`src/rtl/sobel_edge_gen.sv`:
```
// Three-stage Sobel edge generator producing RGB565 SDRAM write data.
// Optional per-frame edge counter is built only when SOBEL_EDGE_CNT_EN is defined.
module sobel_edge_gen #(
    parameter int DW      = 8,
    parameter int THR_DEF = 12,
    parameter int CNT_W   = 20
) (
    input  logic              clk,
    input  logic              rst_n,
    input  logic              frame_start,
    input  logic              data_en,
    input  logic [DW-1:0]     p11,
    input  logic [DW-1:0]     p12,
    input  logic [DW-1:0]     p13,
    input  logic [DW-1:0]     p21,
    input  logic [DW-1:0]     p22,
    input  logic [DW-1:0]     p23,
    input  logic [DW-1:0]     p31,
    input  logic [DW-1:0]     p32,
    input  logic [DW-1:0]     p33,
    input  logic [DW+2:0]     thr_in,
    input  logic [1:0]        mode_in,
    output logic              sdram_wr_en,
    output logic [15:0]       sdram_wr_data,
    output logic [CNT_W-1:0]  edge_cnt,
    output logic              edge_cnt_vld
);
    localparam int GW = DW + 3;
    localparam logic [DW-1:0] PMAX = {DW{1'b1}};

    function automatic logic signed [GW-1:0] zx(input logic [DW-1:0] v);
        return $signed({3'b000, v});
    endfunction

    function automatic logic [15:0] pack565(input logic [DW-1:0] v);
        return {v[DW-1-:5], v[DW-1-:6], v[DW-1-:5]};
    endfunction

    logic [GW-1:0]        thr_s_reg;
    logic [1:0]           mode_s_reg;
    logic signed [GW-1:0] gx_reg, gy_reg, gx_next, gy_next;
    logic [GW-1:0]        thr1_reg, thr2_reg;
    logic [1:0]           mode1_reg, mode2_reg;
    logic [DW-1:0]        p22_1_reg, p22_2_reg;
    logic                 v1_reg, v2_reg;
    logic [GW-1:0]        abs_gx, abs_gy, mag_reg, mag_next;
    logic [DW-1:0]        mag_sat;
    logic                 edge_flag;
    logic [15:0]          out_next;
    logic                 wr_en_reg;
    logic [15:0]          wr_data_reg;

    // GW bits hold +/-4*(2^DW-1), so the signed gradients never wrap.
    assign gx_next = (zx(p13) - zx(p11)) + ((zx(p23) - zx(p21)) <<< 1) + (zx(p33) - zx(p31));
    assign gy_next = (zx(p11) - zx(p31)) + ((zx(p12) - zx(p32)) <<< 1) + (zx(p13) - zx(p33));
    assign abs_gx  = gx_reg[GW-1] ? $unsigned(-gx_reg) : $unsigned(gx_reg);
    assign abs_gy  = gy_reg[GW-1] ? $unsigned(-gy_reg) : $unsigned(gy_reg);
    assign mag_next = abs_gx + abs_gy;

    always_comb begin
        mag_sat   = (mag_reg > {3'b000, PMAX}) ? PMAX : mag_reg[DW-1:0];
        edge_flag = (mag_reg > thr2_reg);
        out_next  = 16'h0000;
        case (mode2_reg)
            2'd0:    out_next = edge_flag ? 16'h0000 : 16'hFFFF;
            2'd1:    out_next = edge_flag ? 16'hFFFF : 16'h0000;
            2'd2:    out_next = pack565(mag_sat);
            default: out_next = pack565(p22_2_reg);
        endcase
    end

    // Shadows update after the frame_start cycle, so a pixel accepted alongside it sees old values.
    always_ff @(posedge clk or negedge rst_n) begin
        if (!rst_n) begin
            thr_s_reg   <= GW'(THR_DEF);
            mode_s_reg  <= 2'd0;
            gx_reg      <= '0;
            gy_reg      <= '0;
            thr1_reg    <= '0;
            mode1_reg   <= 2'd0;
            p22_1_reg   <= '0;
            v1_reg      <= 1'b0;
            mag_reg     <= '0;
            thr2_reg    <= '0;
            mode2_reg   <= 2'd0;
            p22_2_reg   <= '0;
            v2_reg      <= 1'b0;
            wr_en_reg   <= 1'b0;
            wr_data_reg <= 16'h0000;
        end else begin
            if (frame_start) begin
                thr_s_reg  <= thr_in;
                mode_s_reg <= mode_in;
            end
            v1_reg    <= data_en;
            gx_reg    <= gx_next;
            gy_reg    <= gy_next;
            thr1_reg  <= thr_s_reg;
            mode1_reg <= mode_s_reg;
            p22_1_reg <= p22;
            v2_reg    <= v1_reg;
            mag_reg   <= mag_next;
            thr2_reg  <= thr1_reg;
            mode2_reg <= mode1_reg;
            p22_2_reg <= p22_1_reg;
            wr_en_reg <= v2_reg;
            if (v2_reg)
                wr_data_reg <= out_next;
        end
    end

    assign sdram_wr_en   = wr_en_reg;
    assign sdram_wr_data = wr_data_reg;

`ifdef SOBEL_EDGE_CNT_EN
    logic [CNT_W-1:0] run_reg, cnt_reg;
    logic             cnt_vld_reg;
    logic             count_hit;

    assign count_hit = v2_reg && edge_flag;

    // An edge leaving stage 3 on the frame_start cycle belongs to the new frame.
    always_ff @(posedge clk or negedge rst_n) begin
        if (!rst_n) begin
            run_reg     <= '0;
            cnt_reg     <= '0;
            cnt_vld_reg <= 1'b0;
        end else begin
            cnt_vld_reg <= frame_start;
            if (frame_start) begin
                cnt_reg <= run_reg;
                run_reg <= {{(CNT_W-1){1'b0}}, count_hit};
            end else if (count_hit && (run_reg != {CNT_W{1'b1}})) begin
                run_reg <= run_reg + 1'b1;
            end
        end
    end

    assign edge_cnt     = cnt_reg;
    assign edge_cnt_vld = cnt_vld_reg;
`else
    assign edge_cnt     = '0;
    assign edge_cnt_vld = 1'b0;
`endif

endmodule

```
`config.mk`:
```
export PLATFORM = asap7
export DESIGN_NAME = sobel_edge_gen
export DESIGN_NICKNAME = d
export VERILOG_FILES = /design/src/rtl/sobel_edge_gen.sv
export SDC_FILE = /design/constraint.sdc
export NUM_CORES = 1
export LEC_CHECK = 0
export BUFFER_PORTS_ARGS = -buffer_cell BUFx4_ASAP7_75t_R
export CORE_ASPECT_RATIO = 1.2
export CORE_MARGIN = 0.75
export CORE_UTILIZATION = 40
export CORNER = TC
export CTS_CLUSTER_SIZE = 30
export DETAILED_ROUTE_END_ITERATION = 8
export PLACE_DENSITY = 0.66
export SLEW_MARGIN = 5
export SYNTH_ARGS = -nofsm -noshare
export SYNTH_HDL_FRONTEND = slang
export SYNTH_SLANG_ARGS = --single-unit
```
`constraint.sdc`:
```
# times in ps, capacitances in fF
create_clock -name clk -period 710 [get_ports clk]
set_clock_uncertainty 15 [all_clocks]
set_input_delay 71 -clock clk [delete_from_list [all_inputs] [get_ports clk]]
set_output_delay 71 -clock clk [all_outputs]
set_load 3 [all_outputs]
```
---- Word-level counts from Yosys, hierarchy flattened ----
Cells that the tools add are included.
W data, S select, Z words.
storage, ports and cells
  register bits after elaboration ......... 107
  input port bits ......................... 89
  word-level logic and storage cells ...... 39
cells by class
  add/subtract/negate cells ............... 13
  order comparisons ....................... 2
  eq/ne operators ......................... 2
  mux-type cells .......................... 6
  reductions and logical operators ........ 1
operators by type and width
  kind                   number
  $sub A8 B8 Y9          6
  $pmux W16 S3           1
  $mux W16               2
  $add A11 B9 Y11        2
  $add A9 B10 Y11        2
  $mux W11               2
  $neg A11 Y11           2
  $add A11 B11 Y11       1
  $gt A11 B11 Y1         1
  $gt A11 B8 Y1 const B  1
  $mux W8                1
  $eq A2 B1 Y1 const B   1
  $eq A2 B2 Y1 const B   1
  $logic_not A2 Y1       1

---- Longest topological paths before layout ----
Gate-level depths: netlist of the first run.
  depth in word-level cells ............... 3
  gate-level depth with buffers ........... 18

---- Least setup slack after synthesis of the first run ----
OpenSTA, ideal clock, no wires.
  path type ............................... in2reg
  start point ............................. input p13[0]
  end point ............................... register gy_reg[10]
  data arrival time ....................... 590.4 ps
  data required time ...................... 676.1 ps
  slack ................................... 85.7 ps
  cell stages on the path ................. 18
  cell sequence ........................... INVx1 AND2x2 FAx1 INVx1 MAJx2 MAJx2 MAJx2 OA21x2 INVx1 FAx1 XNOR2x2 XNOR2x2 FAx1 OR2x2 OA211x2 OAI22x1 AOI211x1 XOR2x2
between the ends
  cells in the longest elaborated chain, start to end .. 2
RTL lines
  item                    line  text
  start: declaration      14    input logic [DW-1:0] p13,
  $sub A8 B8 Y9           55    assign gy_next = (zx(p11) - zx(p31)) + ((zx(p12) - zx(p32)) <<< 1) + (zx(p13) - zx(p33));
  $add A11 B9 Y11         55
  via gy_next[10]         41    logic signed [GW-1:0] gx_reg, gy_reg, gx_next, gy_next;
  end signal: assignment  97    gy_reg <= gy_next;
  end: declaration        41
The timed path passes the listed nets, and every way through them passes these cells.
A chain may end at the register's enable or synchronous reset.

---- Worst setup path in the final report of the first run ----
Ends and elaborated chain as after synthesis.

==> results of run 1 <==
==> worst paths after layout <==
path	start	cells past startpoint	to	slack, ps
min in group clk	p22[4]	2	p22_1_reg[4]	12
worst min register to register	mode1_reg[0]	1	mode2_reg[0]	27
worst max register to register	gx_reg[10]	12	mag_reg[8]	213
worst min-delay path	rst_n	1	thr_s_reg[6]	10
max in group asynchronous	rst_n	1	thr_s_reg[3]	582
worst max-delay path	p13[0]	19	gy_reg[10]	100
==> worst reg2reg max path: cells and delay by family (launching register included) <==
kind | cells | stage delay, ps
DFF | 1 | 111
buffers and inverters | 2 | 32
xor gates and xnor gates | 1 | 41
adders and majority gates | 8 | 252
and+or+nand+nor | 1 | 28
==> per-layer routing <==
layer | global-route usage (%) | share of wire (%) | vias to the layer above
M1 | - | - | 2544
M5 | 1.78 | 3.5 | 0
M6 | 0 | 0 | 0
M3 | 15.3 | 57 | 223
M7 | 0 | 0 | -
M4 | 1.54 | 5.5 | 74
M2 | 12.7 | 34 | 3565
==> logic make-up (layout without fill, tap and decap cells) <==
| family | after synthesis | count (layout) | synth area share (%) |
|---|---|---|---|
| AO/OA/AOI/OAI | 107 | 107 | 12.4 |
| XOR/XNOR | 123 | 123 | 18.7 |
| adder cells (fa/ha/maj) | 103 | 103 | 15.3 |
| buffers and inverters | 201 | 280 | 9.72 |
| flip-flops | 91 | 91 | 32.5 |
| other | 2 | 112 | 0.0825 |
| AND/OR/NAND/NOR | 129 | 129 | 11.3 |
==> placed cells by master (no fill, tap or decap), drive strengths merged <==
| cell | instances |
|---|---|
| OR4 | 6 |
| CKINVDC | 1 |
| AO31 | 4 |
| AO22 | 4 |
| XNOR2 | 89 |
| MAJ | 66 |
| TIELO | 21 |
| NAND2 | 33 |
| FA | 37 |
| INV | 158 |
| NOR2 | 24 |
| XOR2 | 34 |
| AO221 | 15 |
| AOI22 | 12 |
| OR2 | 7 |
| AND2 | 28 |
| AND5 | 1 |
| OAI22 | 2 |
| DFFASRHQN | 91 |
| OA222 | 3 |
| OA211 | 6 |
| AND3 | 16 |
| NOR3 | 1 |
| AO32 | 4 |
| OAI21 | 11 |
| OR3 | 5 |
| NAND3 | 1 |
| AOI21 | 5 |
| AND4 | 7 |
| BUF | 121 |
| TIEHI | 91 |
| AO21 | 31 |
| AOI211 | 2 |
| OA21 | 8 |
==> through the flow <==
stage	util [%]	setup WS, ps	power [W]	hold WS [ps]
floorplan	-	85.7	0.000807	29.3
global placement	46.7	35.4	0.000865	31.9
detailed placement	46.7	31.8	0.000870	32.0
CTS	47.6	100	0.000955	10.5
global route	47.6	81.3	0.000989	7.03
finish	47.6	100	0.000948	10.3
==> power groups by stage <==
stage	Clock [W]	Combinational [W]	Sequential [W]
floorplan	0	0.000574	0.000233
global placement	0	0.000618	0.000247
detailed placement	0	0.000622	0.000248
CTS	0.0000884	0.000623	0.000243
global route	0.0000926	0.000650	0.000246
finish	0.0000864	0.000619	0.000243
==> area by class of cell <==
type,instances,area share [%]
clock buffers,10,0.882
clock inverters,6,0.635
well taps,130,3.06
inverters,153,5.40
flip-flops and latches,91,27.8
repair buffers,111,8.96
multi-input cells,462,49.3
tie cells,112,3.95
==> metrics.cfg, run 1 <==
[global_routing]
globalRouteOverflowTotal = 0
grt_pass1_vias = 6341
grt_start_max_net_pins = 92
track_usage_pct = 6.49
grt_pass1_wl_um = 2720

[clock_network]
clk_pin_slew_ps = 28
htreeDepth = 3
cts_hold_buf = 7
post-cts-setup-buffer-count = 0
clkSinkCount = 91
cts_resized = 0
cts_tree = built
cts-buffers-inserted = 9
cts_root_buf = BUFx4
clock_path_buffers = 2
clk_latency_ps = 65

[sta]
slew_violations = 0
worstMarginPinSlew_ps = 255
max_slew_margin_pct = 20.3
min_period_ps = 610
setup_viol = 0
tns_ps = 0
fin_crit_sh_pct = 85.9
finalHoldViolCount = 0
fmax_mhz = 1640
rsz0062_at_grt = false

[drt]
ant_nets = 0
wl_m2_um = 548
drtIter0Drc = 207
totalWireLength_um = 1610
vias = 6406
m4_wirelength_um = 89
first_pass_iters = 4
wl_per_cell_um = 1.50
drt-vias-per-instance = 5.96
routed-wl-m3_um = 913
drcViolationCount = 0

[worst_setup_path]
cp_max_fo = 6
endpoint_kind = flip-flop
cp.required_ps = 743
cp_top_family = adder cells
critPathKind = in2reg
crit_slowest_cell = FAx1
crit_chain = BUFx4, INVx1, AND2x2, FAx1, INVx1, MAJx2, MAJx2, MAJx2, OA21x2, INVx1, FAx1, XNOR2x2, XNOR2x2, FAx1, OR2x2, OA211x2, OAI22x1, AOI211x1, XOR2x2
cp_num_buf_inv = 4
arrival_ps = 642
critPathMaxStageDelay_ps = 96
critPathLaunchType = input pin

[pwr]
power_leakage_nw = 76.4
seqPwrFrac_pct = 25.6
swShare_pct = 38.6
p_sw_w = 0.000366
irDropWorstVdd_uv = 2980
p_per_area_nw_per_um2 = 7640
combPwrFrac_pct = 65.3
power.internal_w = 0.000582
clock_power_share_pct = 9.1

[yosys]
synth_area_sq_um = 106
yosysWarningCount = 1
async_flop_share_pct = 100
synth_most_common_cell = INVx1
ys_ff_latch = 91
yosysSeqAreaShare_pct = 32.5
synthCells = 756
synth_top_area_share_pct = 32.5
ys_types = 42
yosys-top-cells-count = INVx1 (153), DFFASRHQNx1 (91), XNOR2x2 (86), MAJx2 (66), BUFx2 (46)
syn_area_per_cell_sq_um = 0.140
yosys.area.top_type = DFFASRHQNx1
ys.flop_type = DFFASRHQNx1
synth_area_leaders = DFFASRHQNx1 (33%), XNOR2x2 (13%), MAJx2 (8.2%)

[place]
portBuffers = 103
dp_hpwl_um = 1410
placed_cell_area_sq_um = 122
place_congestion = 0.548
dp.cells = 1052

[finish]
areaGrowthSynthToFinish_pct = 17.0
diodes = 0
regArea_sq_um = 34.5
nFillCells = 1301
design_area_sq_um = 124
multiInputGateArea_sq_um = 61.1
layout.nets = 1066
layout-drive-gt1-share_pct = 39.6
stdcell_count = 1075

[die]
core-area_sq_um = 261
die_x_um = 16.4
die_area_sq_um = 316
pin_count = 127
start_util_pct = 40.7
fp.dieH_um = 19.3
num_rows = 65

[run_status]
status = complete, no violations

[worst_hold_path]
min_path_type = in2async

[job]
max_cap_viol_count = 0

No activity file was read; power rests on OpenSTA's default activity.
==> run 2, diff against run 1 <==
CORE_UTILIZATION = 25   (was 40)
PLACE_DENSITY = 0.48   (was 0.66)
==> metrics.cfg, run 2 (synthesis gave the netlist of run 1 again) <==
[die]
pin_count = 127  ; unchanged
fp.dieH_um = 24.1  ; was 19.3 um
core-area_sq_um = 421  ; was 261 sq um
num_rows = 83  ; was 65
die_x_um = 20.3  ; was 16.4 um
start_util_pct = 25.2  ; was 40.7%
die_area_sq_um = 488  ; was 316 sq um

[worst_setup_path]
r2r-end = mag_reg[8]  ; unchanged
arrival_ps = 646  ; was 642 ps
regToRegSetupSlack_ps = 211  ; was 213 ps
cp_max_fo = 6  ; unchanged
r2r_cells = 12  ; unchanged
crit_chain = BUFx4, INVx1, AND2x2, FAx1, INVx1, MAJx2, MAJx2, MAJx2, OA21x2, INVx1, FAx1, XNOR2x2, XNOR2x2, FAx1, OR2x2, OA211x2, OAI22x1, AOI211x1, XOR2x2  ; unchanged
r2r_start = gx_reg[10]  ; unchanged
critPathLaunchType = input pin  ; unchanged
cp.required_ps = 732  ; was 743 ps
crit_slowest_cell = FAx1  ; unchanged
critPathMaxStageDelay_ps = 96  ; about the same
endpoint_kind = flip-flop  ; unchanged
critPathKind = in2reg  ; unchanged

[finish]
layout.nets = 1060  ; was 1066
regArea_sq_um = 34.5  ; unchanged
diodes = 0  ; unchanged
layout-drive-gt1-share_pct = 39.2  ; was 39.6%
final_common_cell = INVx1  ; unchanged
multiInputGateArea_sq_um = 61.1  ; unchanged
areaGrowthSynthToFinish_pct = 18.6  ; was 17.0%
stdcell_count = 1105  ; was 1075
nFillCells = 1976  ; was 1301
mostFrequentLayoutCells = INVx1 (153), BUFx4 (103), DFFASRHQNx1 (91), TIEHIx1 (91), XNOR2x2 (86)  ; was INVx1 (153), BUFx4 (112), DFFASRHQNx1 (91), TIEHIx1 (91), XNOR2x2 (86)

[place]
portBuffers = 103  ; unchanged
dp.cells = 1089  ; was 1052
place_congestion = 0.525  ; was 0.548
dp_hpwl_um = 1580  ; was 1410 um
place_ws_ps = 23.7  ; was 31.8 ps

[global_routing]
grt_util_m2_pct = 9.41  ; was 12.7%
track_usage_pct = 4.67  ; was 6.49%
globalRouteOverflowTotal = 0  ; unchanged
use_m3_pct = 10.5  ; was 15.3%
grt_pass1_wl_um = 2970  ; was 2720 um
grt-busiest-layer = M3  ; unchanged
grt_start_max_net_pins = 92  ; unchanged
grt_pass1_vias = 6213  ; was 6341
use_m4_pct = 1.12  ; was 1.54%

[sta]
min_period_ps = 624  ; was 610 ps
fmax_mhz = 1600  ; was 1640 MHz
worstMarginPinSlew_ps = 254  ; was 255 ps
setup_slack_ps = 85.6  ; was 100 ps
tns_ps = 0  ; unchanged
finalHoldViolCount = 0  ; unchanged
rsz0062_at_grt = false  ; unchanged
fin_crit_sh_pct = 87.9  ; was 85.9%
whs_ps = 6.13  ; was 10.3 ps
slew_violations = 0  ; unchanged
setup_viol = 0  ; unchanged
max_slew_margin_pct = 20.7  ; was 20.3%

[drt]
wl_per_cell_um = 1.65  ; was 1.50 um
ant_nets = 0  ; unchanged
drt-vias-per-instance = 5.74  ; was 5.96
vias = 6341  ; was 6406
first_pass_iters = 4  ; unchanged
drtIter0Drc = 126  ; was 207
totalWireLength_um = 1820  ; was 1610 um
drcViolationCount = 0  ; unchanged

[clock_network]
cts-buffers-inserted = 9  ; unchanged
clk_latency_ps = 56  ; was 65 ps
post-cts-setup-buffer-count = 0  ; unchanged
clkSinkCount = 91  ; unchanged
cts_resized = 0  ; unchanged
clk_pin_slew_ps = 21  ; was 28 ps
cts_root_buf = BUFx8  ; was BUFx4
cts_hold_buf = 0  ; was 7
cts_tree = built  ; unchanged
htreeDepth = 3  ; unchanged
clock_path_buffers = 2  ; unchanged

[worst_hold_path]
min_path_type = in2reg  ; was in2async
hp-start = p22[4]
holdPathStages = 1
hold-path-endpoint = p22_1_reg[4]

[job]
max_cap_viol_count = 0  ; unchanged

[pwr]
irDropWorstVdd_uv = 1910  ; was 2980 uV
power_leakage_nw = 77.2  ; was 76.4 nW
p_per_area_nw_per_um2 = 7770  ; was 7640 nW/um^2

[run_status]
status = complete, no violations  ; unchanged

## run 2: cell count changes in the layout (fill, tap and decap cells not counted)
cell,delta
BUFx2,-7
BUFx3,+1
BUFx4,-9
BUFx8,+8
CKINVDCx6p67,+1
CKINVDCx8,+1
INVx3,-1
INVx4,+1
INVx5,-1
INVx6,-1
INVx8,+1
## run 2: cell type report
cell class	count	share of cell area [%]
inverters	153	5.32
flip-flops and latches	91	27.4
clock buffers	9	1.25
well taps	166	3.85
tie cells	112	3.90
multi-input cells	462	48.6
clock inverters	7	1.11
repair buffers	105	8.50
## run 2: per-layer routing
metal,wire (um),vias up,part of all wire (%)
M1,-,2536,-
M2,671,3557,37
M3,992,187,55
M4,88,61,4.8
M5,67,0,3.7
M6,0,0,0
M7,0,-,0
## run 2: worst max-delay path, delay by kind of cell
family	cells	cell delay, ps
fa+ha+maj	6	228
xor+xnor	3	107
compound gates	4	97
buf+inv	4	73
simple gates	2	67
## run 2: where the power goes
group,internal (W),total (W),switching (W)
Sequential,0.000200,0.000243,0.0000424
Clock,0.0000505,0.000113,0.0000624
Combinational,0.000350,0.000621,0.000271
Total,0.000600,0.000976,0.000376
## run 2: worst max-delay path by stage
| stage | startpoint | endpoint | slack (ps) | cells past startpoint |
|---|---|---|---|---|
| floorplan | p13[0] | gy_reg[10] | 86 | 18 |
| global placement | p13[0] | gy_reg[10] | 29 | 19 |
| detailed placement | p13[0] | gy_reg[10] | 24 | 19 |
| CTS | p13[0] | gy_reg[10] | 81 | 19 |
| global route | p13[0] | gy_reg[10] | 60 | 19 |
| finish | p13[0] | gy_reg[10] | 86 | 19 |
## run 2: metrics by stage
step	instance area [sq um]	util, %	power (W)
finish	126	29.9	0.000976
global route	126	29.9	0.00102
floorplan	111	-	0.000807
detailed placement	123	29.2	0.000877
CTS	126	29.9	0.000989
global placement	123	29.2	0.000873
==> run 3, diff against run 2 <==
clock period = 660 ps   (was 710 ps; I/O delays follow)
==> metrics.cfg, run 3 (synthesis gave the netlist of run 1 again) <==
[finish]
multiInputGateArea_sq_um = 61.1  ; unchanged
layout.nets = 1079  ; was 1060
final_common_cell = INVx1  ; unchanged
areaGrowthSynthToFinish_pct = 19.3  ; was 18.6%
diodes = 0  ; unchanged
mostFrequentLayoutCells = INVx1 (153), BUFx4 (103), DFFASRHQNx1 (91), TIEHIx1 (91), XNOR2x2 (86)  ; unchanged
layout-drive-gt1-share_pct = 40.3  ; was 39.2%
regArea_sq_um = 34.5  ; unchanged
nFillCells = 1988  ; was 1976
stdcell_count = 1123  ; was 1105

[die]
die_area_sq_um = 488  ; unchanged
pin_count = 127  ; unchanged
start_util_pct = 25.2  ; unchanged
core-area_sq_um = 421  ; unchanged
fp.dieH_um = 24.1  ; unchanged
die_x_um = 20.3  ; unchanged
num_rows = 83  ; unchanged

[pwr]
seqPwrFrac_pct = 24.0  ; was 24.9%
p_per_area_nw_per_um2 = 8350  ; was 7770 nW/um^2
combPwrFrac_pct = 65.1  ; was 63.6%
clock_power_share_pct = 10.9  ; was 11.6%
p_sw_w = 0.000400  ; was 0.000376 W
irDropWorstVdd_uv = 2320  ; was 1910 uV
power.internal_w = 0.000657  ; was 0.000600 W
power_leakage_nw = 78.7  ; was 77.2 nW
swShare_pct = 37.8  ; was 38.5%
finalPower_w = 0.00106  ; was 0.000976 W

[clock_network]
htreeDepth = 3  ; unchanged
cts_tree = built  ; unchanged
post-cts-setup-buffer-count = 0  ; unchanged
clkSinkCount = 91  ; unchanged
cts_root_buf = BUFx8  ; unchanged
clock_path_buffers = 2  ; unchanged
cts-buffers-inserted = 9  ; unchanged
clk_pin_slew_ps = 18  ; was 21 ps
clk_latency_ps = 56  ; about the same
cts_resized = 0  ; unchanged

[worst_setup_path]
critPathKind = in2reg  ; unchanged
crit_chain = BUFx4, INVx1, AND2x2, FAx1, INVx1, MAJx2, MAJx2, MAJx2, OA21x2, INVx1, FAx1, XNOR2x2, XNOR2x2, FAx1, OR2x2, OA211x2, OAI22x1, AOI211x1, XOR2x2  ; unchanged
endpoint_kind = flip-flop  ; unchanged
crit_slowest_cell = FAx1  ; unchanged
critPathMaxStageDelay_ps = 97  ; was 96 ps
crit_end = gy_reg[10]  ; unchanged
r2r_cells = 12  ; unchanged
arrival_ps = 624  ; was 646 ps
cp_max_fo = 6  ; unchanged
r2r-end = mag_reg[8]  ; unchanged
cp.required_ps = 682  ; was 732 ps
critPathLaunchType = input pin  ; unchanged
r2r_start = gy_reg[0]  ; was gx_reg[10]
regToRegSetupSlack_ps = 179  ; was 211 ps
crit_start = p13[0]  ; unchanged

[job]
max_cap_viol_count = 0  ; unchanged

[global_routing]
globalRouteOverflowTotal = 0  ; unchanged
grt_pass1_wl_um = 3000  ; was 2970 um
track_usage_pct = 4.73  ; was 4.67%
grt_pass1_vias = 6359  ; was 6213
grt_start_max_net_pins = 92  ; unchanged

[run_status]
status = complete, no violations  ; unchanged

[drt]
drcViolationCount = 0  ; unchanged
drtIter0Drc = 151  ; was 126
drt-vias-per-instance = 5.68  ; was 5.74
totalWireLength_um = 1840  ; was 1820 um
first_pass_iters = 4  ; unchanged
wl_per_cell_um = 1.63  ; was 1.65 um
vias = 6380  ; was 6341
ant_nets = 0  ; unchanged

[sta]
worstMarginPinSlew_ps = 283  ; was 254 ps
fmax_mhz = 1660
slew_violations = 0  ; unchanged
setup_viol = 0  ; unchanged
max_slew_margin_pct = 11.4  ; was 20.7%
tns_ps = 0  ; unchanged
setup_slack_ps = 57.4  ; was 85.6 ps
min_period_ps = 603
fin_crit_sh_pct = 91.3
rsz0062_at_grt = false  ; unchanged
finalHoldViolCount = 0  ; unchanged
whs_ps = 14.2  ; was 6.13 ps

[place]
dp.cells = 1101  ; was 1089
place_congestion = 0.530  ; was 0.525
dp_hpwl_um = 1590  ; was 1580 um
place_ws_ps = -5.81  ; was 23.7 ps
portBuffers = 103  ; unchanged

[worst_hold_path]
min_path_type = in2async  ; was in2reg

==> run 3: cell type report <==
type                       instances  share of cell area, %
multi-input combinational        462                   48.3
sequential                        91                   27.3
timing repair buffer             124                   9.68
inverter                         153                   5.29
tie                              112                   3.87
tap                              166                   3.82
clock buffer                      10                   1.41
clock inverter                     5                  0.357
==> run 3: worst min-delay path by stage <==
stage	endpoint	slack, ps	depth (start not counted)
6_report	thr_s_reg[1]	14	1
5_1_grt	p22_1_reg[4]	16	2
4_1_cts	p22_1_reg[4]	0.5	1
3_5_place_dp	thr2_reg[5]	32	1
3_3_place_gp	thr2_reg[10]	32	1
2_1_floorplan	thr_s_reg[2]	24	0
==> run 3: per-stage QoR <==
step / utilization [%] / area, sq um
after CTS: 29.9 / 126
final: 30.1 / 127
after global placement: 29.4 / 124
after detailed placement: 29.4 / 124
after floorplan: - / 111
after global routing: 30.1 / 127
==> run 3: layer usage <==
layer,wire length [um],global-route usage (%),share of wire [%],vias up
M1,-,-,-,2571
M4,88,1.22,4.8,61
M7,0,0,0,-
M3,1020,10.8,56,187
M6,0,0,0,0
M5,61,1.48,3.3,0
M2,666,9.32,36,3561
==> run 3: what timing repair did <==
| item | CTS | global route |
|---|---|---|
| endpoints found under the setup margin | 0 | 0 |
| hold buffers | 0 | 7 |
| hold endpoints to repair | 0 | 7 |
==> run 3: power by group through the flow <==
stage	combinational, W	clock, W	sequential (W)
after floorplan	0.000617	0	0.000251
after global placement	0.000692	0	0.000259
after detailed placement	0.000695	0	0.000259
after CTS	0.000695	0.000119	0.000255
after global routing	0.000723	0.000124	0.000258
final	0.000688	0.000115	0.000254
==> run 3: critical path: cells and delay by family <==
kind            cells  cell delay, ps
buf+inv             4              61
compound gates      4              97
xor+xnor            3             107
fa+ha+maj           6             228
simple gates        2              62
